==> config.mk <==
export PLATFORM = ihp-sg13g2
export DESIGN_NAME = regfile_ctx_ctrl
export DESIGN_NICKNAME = d
export VERILOG_FILES = /design/src/rtl/regfile_ctx_ctrl.sv
export SDC_FILE = /design/constraint.sdc
export NUM_CORES = 1
export LEC_CHECK = 0
export BUFFER_PORTS_ARGS = -buffer_cell sg13g2_buf_2
export CAP_MARGIN = 20
export CORE_UTILIZATION = 34
export DETAILED_ROUTE_END_ITERATION = 10
export PLACE_DENSITY = 0.81
export SLEW_MARGIN = 10
export SYNTH_ARGS = -nofsm -noshare
export SYNTH_HDL_FRONTEND = slang
export SYNTH_SLANG_ARGS = --single-unit
==> constraint.sdc <==
create_clock -name clk_i -period 1.3 [get_ports clk_i]
set_clock_uncertainty 0.2 [all_clocks]
set_input_delay 0.13 -clock clk_i [delete_from_list [all_inputs] [get_ports clk_i]]
set_output_delay 0.13 -clock clk_i [all_outputs]
set_load 0.02 [all_outputs]
==> src/rtl/regfile_ctx_ctrl.sv <==
// Register-file context save/restore controller: streams x1..x(NReg-1) out, or writes them back in.
// Optional REGFILE_CTX_CHECKSUM_EN appends/verifies an XOR checksum word on the streams.
module regfile_ctx_ctrl #(
    parameter int unsigned XLen      = 32,
    parameter int unsigned NReg      = 32,
    parameter int unsigned NRegWidth = $clog2(NReg)
) (
    input  logic                 clk_i,
    input  logic                 rst_ni,

    input  logic                 cmd_valid_i,
    input  logic                 cmd_op_i,
    output logic                 cmd_ready_o,

    output logic [NRegWidth-1:0] a1_o,
    input  logic [XLen-1:0]      rd1_i,
    output logic [NRegWidth-1:0] a3_o,
    output logic                 we3_o,
    output logic [XLen-1:0]      wd3_o,

    output logic                 sv_valid_o,
    input  logic                 sv_ready_i,
    output logic [XLen-1:0]      sv_data_o,
    output logic                 sv_last_o,

    input  logic                 rs_valid_i,
    output logic                 rs_ready_o,
    input  logic [XLen-1:0]      rs_data_i,
    input  logic                 rs_last_i,

    output logic                 busy_o,
    output logic                 done_o,
    output logic                 err_o
);

`ifdef REGFILE_CTX_CHECKSUM_EN
    typedef enum logic [2:0] {
        IDLE,
        SAVE,
        RESTORE,
        CHK,
        DONE
    } state_e;
`else
    typedef enum logic [2:0] {
        IDLE,
        SAVE,
        RESTORE,
        DONE
    } state_e;
`endif

    localparam logic [NRegWidth-1:0] LastIdx = NRegWidth'(NReg - 1);

    state_e               state;
    logic [NRegWidth-1:0] idx;

`ifdef REGFILE_CTX_CHECKSUM_EN
    logic [XLen-1:0]      csum;
    // Set once the last data word has gone out; the next beat carries csum.
    logic                 csum_beat;
`endif

    // Stream and regfile-port steering; all zero in IDLE and DONE.
    always_comb begin
        cmd_ready_o = rst_ni && (state == IDLE);
        a1_o        = '0;
        a3_o        = '0;
        we3_o       = 1'b0;
        wd3_o       = '0;
        sv_valid_o  = 1'b0;
        sv_data_o   = '0;
        sv_last_o   = 1'b0;
        rs_ready_o  = 1'b0;
        case (state)
            SAVE: begin
                a1_o       = idx;
                sv_valid_o = 1'b1;
`ifdef REGFILE_CTX_CHECKSUM_EN
                sv_data_o  = csum_beat ? csum : rd1_i;
                sv_last_o  = csum_beat;
`else
                sv_data_o  = rd1_i;
                sv_last_o  = (idx == LastIdx);
`endif
            end
            RESTORE: begin
                rs_ready_o = 1'b1;
                we3_o      = rs_valid_i;
                a3_o       = idx;
                wd3_o      = rs_data_i;
            end
`ifdef REGFILE_CTX_CHECKSUM_EN
            CHK: begin
                rs_ready_o = 1'b1;
            end
`endif
            default: begin
            end
        endcase
    end

    always_ff @(posedge clk_i or negedge rst_ni) begin
        if (!rst_ni) begin
            state     <= IDLE;
            idx       <= '0;
            busy_o    <= 1'b0;
            done_o    <= 1'b0;
            err_o     <= 1'b0;
`ifdef REGFILE_CTX_CHECKSUM_EN
            csum      <= '0;
            csum_beat <= 1'b0;
`endif
        end else begin
            done_o <= 1'b0;
            case (state)
                IDLE: begin
                    if (cmd_valid_i) begin
                        idx    <= NRegWidth'(1);
                        err_o  <= 1'b0;
                        busy_o <= 1'b1;
`ifdef REGFILE_CTX_CHECKSUM_EN
                        csum      <= '0;
                        csum_beat <= 1'b0;
`endif
                        state  <= cmd_op_i ? RESTORE : SAVE;
                    end
                end

                SAVE: begin
                    if (sv_ready_i) begin
`ifdef REGFILE_CTX_CHECKSUM_EN
                        if (csum_beat) begin
                            state  <= DONE;
                            done_o <= 1'b1;
                        end else begin
                            csum <= csum ^ rd1_i;
                            // idx parks on the last index while the checksum beat is sent
                            if (idx == LastIdx) csum_beat <= 1'b1;
                            else                idx       <= idx + 1'b1;
                        end
`else
                        if (idx == LastIdx) begin
                            state  <= DONE;
                            done_o <= 1'b1;
                        end else begin
                            idx <= idx + 1'b1;
                        end
`endif
                    end
                end

                RESTORE: begin
                    if (rs_valid_i) begin
`ifdef REGFILE_CTX_CHECKSUM_EN
                        csum <= csum ^ rs_data_i;
`endif
                        if (idx == LastIdx) begin
`ifdef REGFILE_CTX_CHECKSUM_EN
                            if (rs_last_i) begin
                                err_o  <= 1'b1;
                                state  <= DONE;
                                done_o <= 1'b1;
                            end else begin
                                state <= CHK;
                            end
`else
                            err_o  <= !rs_last_i;
                            state  <= DONE;
                            done_o <= 1'b1;
`endif
                        end else if (rs_last_i) begin
                            err_o  <= 1'b1;
                            state  <= DONE;
                            done_o <= 1'b1;
                        end else begin
                            idx <= idx + 1'b1;
                        end
                    end
                end

`ifdef REGFILE_CTX_CHECKSUM_EN
                CHK: begin
                    if (rs_valid_i) begin
                        err_o  <= (rs_data_i != csum) || !rs_last_i;
                        state  <= DONE;
                        done_o <= 1'b1;
                    end
                end
`endif

                DONE: begin
                    idx    <= '0;
                    busy_o <= 1'b0;
                    state  <= IDLE;
                end

                default: begin
                    state <= IDLE;
                end
            endcase
        end
    end

endmodule

== Yosys cells after proc, flatten, opt, wreduce, memory -nomap -nowiden ==
Index checks and enable logic that the tools add are counted.

* Output and inout bits: 82
* Register bits: 11
* Word-level logic and storage cells: 64
* Input port bits: 71

* Add/subtract/negate cells: 1
* Reductions and logical operators: 10
* Mux-type cells: 36
* Equal/unequal tests: 12

{| class="wikitable"
|+ Operators with widths
! cell !! number
|-
| $mux W32 || 2
|-
| $mux W5 || 8
|-
| $pmux W5 S4 || 1
|-
| $mux W3 || 6
|-
| $mux W1 || 14
|-
| $ne A2 B2 Y1 const B || 7
|-
| $pmux W3 S3 || 1
|-
| $reduce_and A7 Y1 || 1
|-
| $eq A3 B2 Y1 const B || 2
|-
| $pmux W1 S2 || 3
|-
| $add A5 B1 Y5 const B || 1
|-
| $eq A5 B5 Y1 const B || 1
|-
| $reduce_and A5 Y1 || 1
|-
| $reduce_and A4 Y1 || 1
|-
| $reduce_bool A2 Y1 || 2
|-
| $reduce_bool A4 Y1 || 1
|-
| $eq A3 B1 Y1 const B || 1
|-
| $logic_not A3 Y1 || 1
|-
| $ne A3 B3 Y1 const B || 1
|-
| $mux W2 || 1
|-
| $reduce_and A2 Y1 || 1
|-
| $logic_and A1 B1 Y1 || 1
|-
| $logic_not A1 Y1 || 1
|}

== Longest topological paths before layout ==
Gate-level depths: netlist of run 1.

* Depth in word-level cells: 5
* Depth in mapped cells: 7
* Gate-level depth less buffers: 5

== Worst setup path before layout of run 1 ==
No wires, ideal clock.

* Path type: register to output
* Start: register state[0]
* End: output sv_data_o[23]
* Data arrival time: 0.801 ns
* Required time: 0.970 ns
* Path slack: 0.169 ns
* Stages on the path, launching flop included: 5
* Path through: dfrbpq_1 > nor2b_1 > buf_2 > buf_1 > and2_1

* Longest elaborated chain between the ends: 2

{| class="wikitable"
|+ Ends and longest elaborated chain
! what !! line !! text
|-
| start, declared || 55 || <nowiki>state_e state;</nowiki>
|-
| start signal, assigned || 126 || <nowiki>state <= cmd_op_i ? RESTORE : SAVE;</nowiki>
|-
| $eq A3 B1 Y1 || 75 || <nowiki>case (state)</nowiki>
|-
| $mux W32 || 75 ||
|-
| end, declared || 23 || <nowiki>output logic [XLen-1:0] sv_data_o,</nowiki>
|}

Every way passes these cells.

== Worst setup path after layout of run 1 ==
* Start: register state[0]
* End: output sv_data_o[7]

The elaborated chain is that of the path after synthesis.

==> results_dict.tcl, run 1 <==
set metrics [dict create \
    drcViolationCount 0 \
    drv_cap 0 \
    start_kind "register" \
    placedInstanceArea_um2 3230 \
    slew_headroom_pct 90.7 \
    drt_iter0_drc 69 \
    yosysWarnings 1 \
    slowest_delay_ps 210 \
    cp_slowest_cell "dfrbpq_2" \
    wl_per_cell_um 23.7 \
    place_ws_ps 41.6 \
    clock_latency_ps 170 \
    initial_core_util_pct 36.9 \
    nets 397 \
    final_util_pct 71.4 \
    n_fill_cell 252 \
    drive_above_1_share_pct 54.3 \
    cp_max_fo 6 \
    ys_types 23 \
    die_area_um2 11700 \
    p_per_area_nw_per_um2 747 \
    crit_family "buffers and inverters" \
    peakVddDrop_v 0.0105 \
    slew_violations 0 \
    power.total_uw 2630 \
    vias 1521 \
    drv_fanout 0 \
    multi_input_area_um2 1180 \
    gp_congestion 0.629 \
    clock_path_buffers 2 \
    synthSimpleGateAreaFrac_pct 53.4 \
    grt_max_degree 9 \
    p_leak_uw 0.121 \
    period_needed_ps 1250 \
    die_w_um 108 \
    ant_nets 0 \
    min_path_type "in2reg" \
    netlist_area_um2 1820 \
    max_clock_freq_mhz 797 \
    h-tree-depth 1 \
    hold_viol 0 \
    rows 18 \
    grtUsageTotal_pct 8.52 \
    worst_pin_slew_ps 232 \
    crit_path_end_kind "output port" \
    place_hpwl_mm 6.64 \
    setup_viol 0 \
    cts_tree "built" \
    cp_cell_sequence "nor2b_2 > buf_2 > buf_2 > and2_1 > buf_2" \
    syn_inst 152 \
    port_buffers 152 \
    crit_buf_inv 3 \
    clockRootBuffer "buf_4" \
    die_h_um 108 \
    final.period_utilization_pct 96.5 \
    yosysSeqAreaShare_pct 26.9 \
    cts_buffers 3 \
    cts.sinks 10 \
    taps 0 \
    path_clk_slew_ps 40 \
    dr.pass1.iters 4 \
    wl_mm 7.69 \
    rsz0062_at_grt "yes" \
    path_common_cell "buf_2" \
    postSynthAreaPerCell_um2 12.0 \
    worstPathRequired_ps 970 \
    grt.overflow.total 0 \
    crit_type "reg2out" \
    diodes 0 \
    antenna_found_initial 0 \
    setup_ws_ps 45.7 \
    synth_comb_area_leader "simple AND/OR/NAND/NOR gates" \
    grt_pass1_wl_mm 11.0 \
    synth_xor_area_share_pct 0 \
    synth-seq-cells 10 \
    core_um2 4930 \
    vias_per_cell 4.69 \
    status "completed" \
    cp.arrival_ps 920 \
    synth_compound_area_share_pct 11.0 \
    tns_ps 0 \
    grt_pass1_vias 1560 \
    io_pins 153 \
    yosys-mux-area-fraction_pct 0 \
    r2r_slack_ps 110 \
    syn_nets 223 \
    syn_to_final_growth_pct 93.4 \
    layout.area.seq_um2 494 \
    design_area_um2 3520 \
]
## area by class of cell
type                            instances  area share, %
Timing Repair Buffer                  180           50.1
Multi-Input combinational cell        124           33.5
Sequential cell                        10           14.0
Clock buffer                            3           1.24
Inverter                                7           1.24
## worst reg2reg max path, stage by stage, from the launching register on
cell      delay, ps
dfrbpq_2        200
and3_2          170
nor2b_2         130
buf_1           100
o21ai_1         100
a221oi_1        150
## power by group
group	internal, µW	switching [µW]
registers	560	52.4
logic	899	973
clock network	84.6	64.3
total	1540	1090
## layout by cell type (no fill, tap or decap), drive strengths merged
cell type / count
a21o: 4
a22oi: 5
dlygate4sd3: 3
nand2b: 4
and3: 1
nand3: 6
a221oi: 1
nor2b: 4
nand3b: 2
a21oi: 4
nand4: 3
nor2: 6
inv: 7
buf: 180
and4: 1
o21ai: 5
nand2: 3
and2: 75
dfrbpq: 10
## layer usage
metal   part of all wire [%]  track usage (%)  vias to the layer above  wire (µm)
Metal1                     -                -                      842          -
Metal2                    43             17.6                      657       3310
Metal4                  0.99                0                        0         76
Metal3                    56             16.5                       22       4300
Metal5                     0                0                        -          0
## state kept, by name (all words and copies together), names as in the netlist
signal / cells
busy_o: 1
done_o: 1
err_o: 1
idx: 5
state: 2
## per-stage QoR
stage | instances | hold slack, ps
floorplan | 152 | 27.0
global placement | 313 | 122
detailed placement | 313 | 128
CTS | 319 | 9.91
global route | 324 | 17.6
finish | 324 | 13.5
## Yosys cell counts (all sizes together)
cell type	instances	area share (%)
nand3	6	3.0
nand2b	4	2.6
and2	75	37
nor2b	4	2.2
nand2	3	1.2
a221oi	1	0.80
nand3b	2	1.4
and4	1	0.80
a22oi	5	3.0
o21ai	5	2.5
nor2	6	2.4
nand4	3	1.8
a21oi	4	2.0
buf	11	6.6
dfrbpq	10	27
inv	7	2.1
a21o	4	2.8
and3	1	0.70
## final timing paths
path / startpoint / endpoint / depth (start not counted)
worst max-delay path: state[0]$_DFFE_PN0P_ / sv_data_o[7] / 5
worst min-delay path: rs_valid_i / done_o$_DFF_PN0_ / 3
worst max register to register: idx[2]$_DFFE_PN0P_ / err_o$_DFFE_PN0P_ / 5
worst min register to register: idx[2]$_DFFE_PN0P_ / idx[2]$_DFFE_PN0P_ / 2
max in group asynchronous: rst_ni / state[1]$_DFFE_PN0P_ / 3
min in group asynchronous: rst_ni / err_o$_DFFE_PN0P_ / 2
## timing repair
action	in CTS	in global routing
setup buffers	0	5
hold buffers	3	0
endpoints found under the setup margin	52	49
endpoints found under the hold margin	5	0
pin swaps	0	3
gates resized for setup	14	17
## logic make-up after synthesis
family	count (synthesis)
AO/OA/AOI/OAI	19
flip-flops	10
buffers and inverters	18
AND/OR/NAND/NOR	105
Power figures use the tool's default switching activity.
==> inputs of run 2 (changes only) <==
==> constraint.sdc (replaced) <==
create_clock -name clk_i -period 1.25 [get_ports clk_i]
set_clock_uncertainty 0.2 [all_clocks]
set_input_delay 0.125 -clock clk_i [delete_from_list [all_inputs] [get_ports clk_i]]
set_output_delay 0.125 -clock clk_i [all_outputs]
set_load 0.02 [all_outputs]
==> run 2 against run 1 <==
Utilization rose by 11 points. Combinational power rose by 40%. Worst hold slack improved by 6.9 ps. Total power rose by 29%. Via count rose by 10%. Worst setup slack got worse by 79 ps. Sequential share of layout area fell by 1.9 points. Register-to-register slack got worse by 90 ps. Highest routed layer unchanged. Largest power group unchanged. The run now ends with setup timing unresolved. Final area rose by 16%.
==> results_dict.tcl, run 2 (synthesis gave the netlist of run 1 again) <==
set metrics [dict create \
    grtUsageTotal_pct 8.72 \
    p_per_area_nw_per_um2 834 \
    cts_tree "built" \
    worstHoldStart "cmd_valid_i" \
    status "finished, violations left" \
    cp_cell_sequence "nor2b_2 > buf_8 > buf_8 > and2_1 > buf_8" \
    place_hpwl_mm 6.70 \
    peakVddDrop_v 0.00742 \
    taps 0 \
    vias 1679 \
    period_needed_ps 1280 \
    path_clk_slew_ps 40 \
    crit_family "simple AND/OR/NAND/NOR gates" \
    whs_path_depth 3 \
    drt_iter0_drc 93 \
    wl_per_cell_um 26.7 \
    diodes 0 \
    crit_buf_inv 3 \
    rr_worst_depth 6 \
    layout_commonest_cell "buf_2" \
    syn_to_final_growth_pct 124 \
    dr.pass1.iters 4 \
    p_int_uw 2110 \
    drcViolationCount 0 \
    die_h_um 108 \
    io_pins 153 \
    final_util_pct 82.9 \
    cp_max_fo 7 \
    port_buffers 152 \
    slowest_delay_ps 210 \
    grt_pass1_wl_mm 11.5 \
    crit_type "reg2out" \
    final.period_utilization_pct 103 \
    power.total_uw 3410 \
    p_clk_share_pct 4.7 \
    die_area_um2 11700 \
    drv_fanout 0 \
    min_path_type "in2reg" \
    cts.sinks 10 \
    path_common_cell "buf_8" \
    die_w_um 108 \
    clockRootBuffer "buf_4" \
    rows 18 \
    violations "setup timing" \
    r2r_slack_ps 20 \
    seqPwrFrac_pct 18.9 \
    wl_mm 8.98 \
    min_to "err_o$_DFFE_PN0P_" \
    switching_share_pct 38.1 \
    slew_violations 0 \
    rsz0062_at_grt "yes" \
    placedInstanceArea_um2 3290 \
    slew_headroom_pct 89.0 \
    max_clock_freq_mhz 779 \
    hold_viol 0 \
    start_kind "register" \
    largest_registers "idx: 5 flops, state: 2 flops" \
    regToRegStartpoint "state[0]$_DFFE_PN0P_" \
    design_area_um2 4090 \
    largest_reg_flops 5 \
    initial_core_util_pct 36.9 \
    cts_buffers 3 \
    ant_nets 0 \
    core_um2 4930 \
    p_leak_uw 0.113 \
    vias_per_cell 5.00 \
    n_fill_cell 174 \
    setup_viol 22 \
    worstPathRequired_ps 930 \
    p_sw_uw 1300 \
    clock_path_buffers 2 \
    nets 409 \
    grt_max_degree 9 \
    cp_slowest_cell "dfrbpq_2" \
    cp.arrival_ps 960 \
    reg2reg_to "idx[0]$_DFFE_PN0P_" \
    grt.overflow.total 0 \
    drive_above_1_share_pct 54.8 \
    antenna_found_initial 0 \
    p_comb_share_pct 76.4 \
    crit_path_end_kind "output port" \
    setup_ws_ps -32.9 \
    grt_pass1_vias 1561 \
    clock_latency_ps 170 \
    worst_pin_slew_ps 275 \
    gp_congestion 0.635 \
    tns_ps -265 \
    regMostFlops "idx" \
    h-tree-depth 1 \
    layout_common_cells "buf_2 (131), and2_1 (72), buf_8 (36), buf_1 (20), dfrbpq_1 (7)" \
    drv_cap 0 \
    holdWs_ps 20.3 \
]
-- run 2: cell count changes in the layout (fill, tap and decap cells not counted), moves of 2 or more --
cell	previous run	this run
and2_1	74	72
buf_4	6	3
buf_1	13	20
and2_2	1	3
buf_16	0	2
buf_8	8	36
buf_2	153	131
-- run 2: tightest hold or removal path, stage by stage --
cell and delay, ps:
buf_2 90, a21oi_1 80, a221oi_1 60
-- run 2: cell type report --
cell class / count / area (µm²) / share of cell area, %
sequential: 10 / 495 / 12.1
timing repair buffer: 192 / 2320 / 56.8
multi-input combinational: 124 / 1180 / 28.9
clock buffer: 3 / 43.5 / 1.07
inverter: 7 / 43.5 / 1.07
-- run 2: how the worst max path moves through the flow --
| stage | startpoint | end | slack, ps | depth (start not counted) |
|---|---|---|---|---|
| global route | state[0]$_DFFE_PN0P_ | sv_data_o[15] | -90 | 5 |
| finish | state[0]$_DFFE_PN0P_ | sv_data_o[5] | -30 | 5 |
| detailed placement | state[0]$_DFFE_PN0P_ | sv_data_o[1] | 50 | 5 |
| global placement | state[1]$_DFFE_PN0P_ | idx[0]$_DFFE_PN0P_ | 40 | 5 |
| floorplan | state[0]$_DFFE_PN0P_ | sv_data_o[23] | 120 | 4 |
| CTS | state[0]$_DFFE_PN0P_ | sv_data_o[25] | -20 | 5 |
-- run 2: through the flow --
stage,std cells,setup WS (ps)
3_3_place_gp,312,42.9
3_5_place_dp,312,46.7
5_1_grt,336,-85.8
4_1_cts,319,-16.5
2_1_floorplan,152,124
6_report,336,-32.9
-- run 2: metal layers --
layer / track usage [%] / wire, µm
Metal2: 18.3 / 4100
Metal3: 16.7 / 4700
Metal4: 0 / 181
Metal5: 0 / 0
-- run 2: timing repair --
action / 4_1_cts / 5_1_grt
endpoints found under the setup margin: 66 / 72
gates resized for setup: 8 / 50
setup buffers: 1 / 17
hold buffers: 3 / 0
hold endpoints to repair: 5 / 0
pin swaps: 0 / 27
-- run 2: power by group through the flow --
stage | clock network [µW] | registers [µW] | logic [µW]
after floorplan | 0 | 650 | 1060
after global placement | 0 | 633 | 1770
after detailed placement | 0 | 637 | 1780
after CTS | 158 | 636 | 1830
after global routing | 169 | 652 | 2760
final | 162 | 643 | 2610
==> inputs of run 3 (changes only) <==
--- a/config.mk
+++ b/config.mk
@@ -7,9 +7,9 @@
 export LEC_CHECK = 0
 export BUFFER_PORTS_ARGS = -buffer_cell sg13g2_buf_2
 export CAP_MARGIN = 20
-export CORE_UTILIZATION = 34
+export CORE_UTILIZATION = 37
 export DETAILED_ROUTE_END_ITERATION = 10
-export PLACE_DENSITY = 0.81
+export PLACE_DENSITY = 0.88
 export SLEW_MARGIN = 10
 export SYNTH_ARGS = -nofsm -noshare
 export SYNTH_HDL_FRONTEND = slang
==> constraint.sdc (replaced) <==
create_clock -name clk_i -period 1.55 [get_ports clk_i]
set_clock_uncertainty 0.2 [all_clocks]
set_input_delay 0.155 -clock clk_i [delete_from_list [all_inputs] [get_ports clk_i]]
set_output_delay 0.155 -clock clk_i [all_outputs]
set_load 0.02 [all_outputs]
==> run 3 against run 2 <==
Critical path depth unchanged. Register-to-register slack better by 180 ps. Wire length down 15%. Die area fell by 5.5%. Clock-buffer cell count did not move. Clock power down 23%. Cell count fell by 6.0%. Non-clock buffer count is 20 lower. Sequential share of layout area grew 2.8 points. The flow now finishes without violations. Worst hold slack got worse by 16 ps. Worst setup slack improved by 140 ps. Largest power group unchanged.
==> results_dict.tcl, run 3 (synthesis gave the netlist of run 1 again) <==
set metrics [dict create \
    worst_pin_slew_ps 260 \
    path_clk_slew_ps 40 \
    path_common_cell "buf_1" \
    place_ws_ps 208 \
    die_w_um 105 \
    slew_headroom_pct 89.6 \
    cts_tree "built" \
    hold_viol 0 \
    core_um2 4740 \
    cts.sinks 10 \
    drt-metal2-wl_mm 3.42 \
    cp_max_fo 8 \
    drcViolationCount 0 \
    port_buffers 152 \
    grt_max_degree 9 \
    p_per_area_nw_per_um2 616 \
    layout_commonest_cell "buf_2" \
    max_clock_freq_mhz 692 \
    setup_viol 0 \
    layout_common_cells "buf_2 (153), and2_1 (75), buf_1 (18), dfrbpq_1 (10)" \
    p_leak_uw 0.119 \
    wl_per_cell_um 24.2 \
    dr.pass1.iters 4 \
    grtUsageTotal_pct 9.22 \
    slowest_delay_ps 220 \
    nets 389 \
    clock_latency_ps 160 \
    drv_cap 0 \
    reg2reg_to "idx[4]$_DFFE_PN0P_" \
    clock_path_buffers 2 \
    wl_metal4_um 71 \
    dr_wl_metal3_mm 4.15 \
    gp_congestion 0.652 \
    ant_nets 0 \
    drive_above_1_share_pct 50.9 \
    largest_reg_flops 5 \
    initial_core_util_pct 38.5 \
    diodes 0 \
    taps 0 \
    crit_type "reg2out" \
    grt_pass1_wl_mm 11.0 \
    crit_buf_inv 3 \
    r2r_slack_ps 200 \
    slew_violations 0 \
    start_kind "register" \
    period_needed_ps 1450 \
    rows 18 \
    worstPathRequired_ps 1190 \
    status "completed" \
    syn_to_final_growth_pct 80.2 \
    vias_per_cell 4.71 \
    cp.arrival_ps 1090 \
    clockRootBuffer "buf_4" \
    crit_path_end_kind "output port" \
    h-tree-depth 1 \
    antenna_found_initial 0 \
    die_area_um2 11100 \
    place_hpwl_mm 6.75 \
    vias 1487 \
    min_path_type "in2async" \
    cts_buffers 3 \
    peakVddDrop_v 0.00337 \
    drt_iter0_drc 85 \
    grt.overflow.total 0 \
    rr_worst_depth 5 \
    io_pins 153 \
    crit_family "buffers and inverters" \
    die_h_um 105 \
    cp_slowest_cell "dfrbpq_1" \
    cp_cell_sequence "nor2b_1 > buf_1 > buf_1 > and2_1 > buf_2" \
    drv_fanout 0 \
    grt_pass1_vias 1499 \
    path_depth 5 \
    regToRegStartpoint "state[1]$_DFFE_PN0P_" \
    final.period_utilization_pct 93.2 \
    rsz0062_at_grt "no" \
    setup_ws_ps 105 \
    wl_mm 7.64 \
    tns_ps 0 \
    regMostFlops "idx" \
    largest_registers "idx: 5 flops, state: 2 flops" \
]
==> run 3: cell types whose count changed in the layout (fill, tap and decap cells not counted), sizes merged <==
cell         before  now
buf             192  174
dlygate4sd3       3    1
==> run 3: per-stage QoR <==
stage	hold slack, ps	area (µm²)	instances	utilization, %	power, µW
after detailed placement	123	3190	308	67.4	1880
final	4.30	3280	316	69.3	2020
after global placement	122	3190	308	67.4	1860
after floorplan	52.0	1820	152	-	1380
after CTS	2.44	3250	312	68.7	2000
after global routing	3.26	3280	316	69.3	2160
==> run 3: metal layers <==
metal | part of all wire [%] | global-route usage [%] | up-vias
Metal1 | - | - | 825
Metal2 | 45 | 21.3 | 642
Metal3 | 54 | 16.2 | 20
Metal4 | 0.93 | 0 | 0
Metal5 | 0 | 0 | -
==> run 3: worst register-to-register path: cells and delay by family (launching register included) <==
| kind | cells | stage delay [ps] |
|---|---|---|
| flip-flops | 1 | 210 |
| AND/OR/NAND/NOR | 3 | 550 |
| buffers and inverters | 1 | 160 |
| AO/OA/AOI/OAI | 1 | 90 |
==> run 3: how the worst max path moves through the flow <==
stage / from / end / slack (ps)
after floorplan: state[0]$_DFFE_PN0P_ / sv_data_o[23] / 390
after global placement: state[1]$_DFFE_PN0P_ / idx[1]$_DFFE_PN0P_ / 270
after detailed placement: state[0]$_DFFE_PN0P_ / wd3_o[13] / 210
after CTS: state[0]$_DFFE_PN0P_ / wd3_o[13] / 3
after global routing: state[0]$_DFFE_PN0P_ / wd3_o[13] / 20
final: state[0]$_DFFE_PN0P_ / sv_data_o[9] / 100
==> run 3: cell type report <==
type / instances / area, µm²
Clock buffer: 3 / 43.5
Timing Repair Buffer: 172 / 1530
Fill cell: 250 / 1450
Inverter: 7 / 39.9
Multi-Input combinational cell: 124 / 1170
Sequential cell: 10 / 490
==> run 3: where the power goes <==
group | internal (µW) | total, µW | switching [µW]
Combinational | 594 | 1370 | 779
Sequential | 466 | 526 | 59.9
Clock | 70.9 | 124 | 52.9
Total | 1130 | 2020 | 892
==> run 3: timing repair <==
action	CTS	global route
setup buffers	0	4
endpoints found under the setup margin	0	22
gates resized for setup	0	1
endpoints found under the hold margin	2	0
hold buffers	1	0
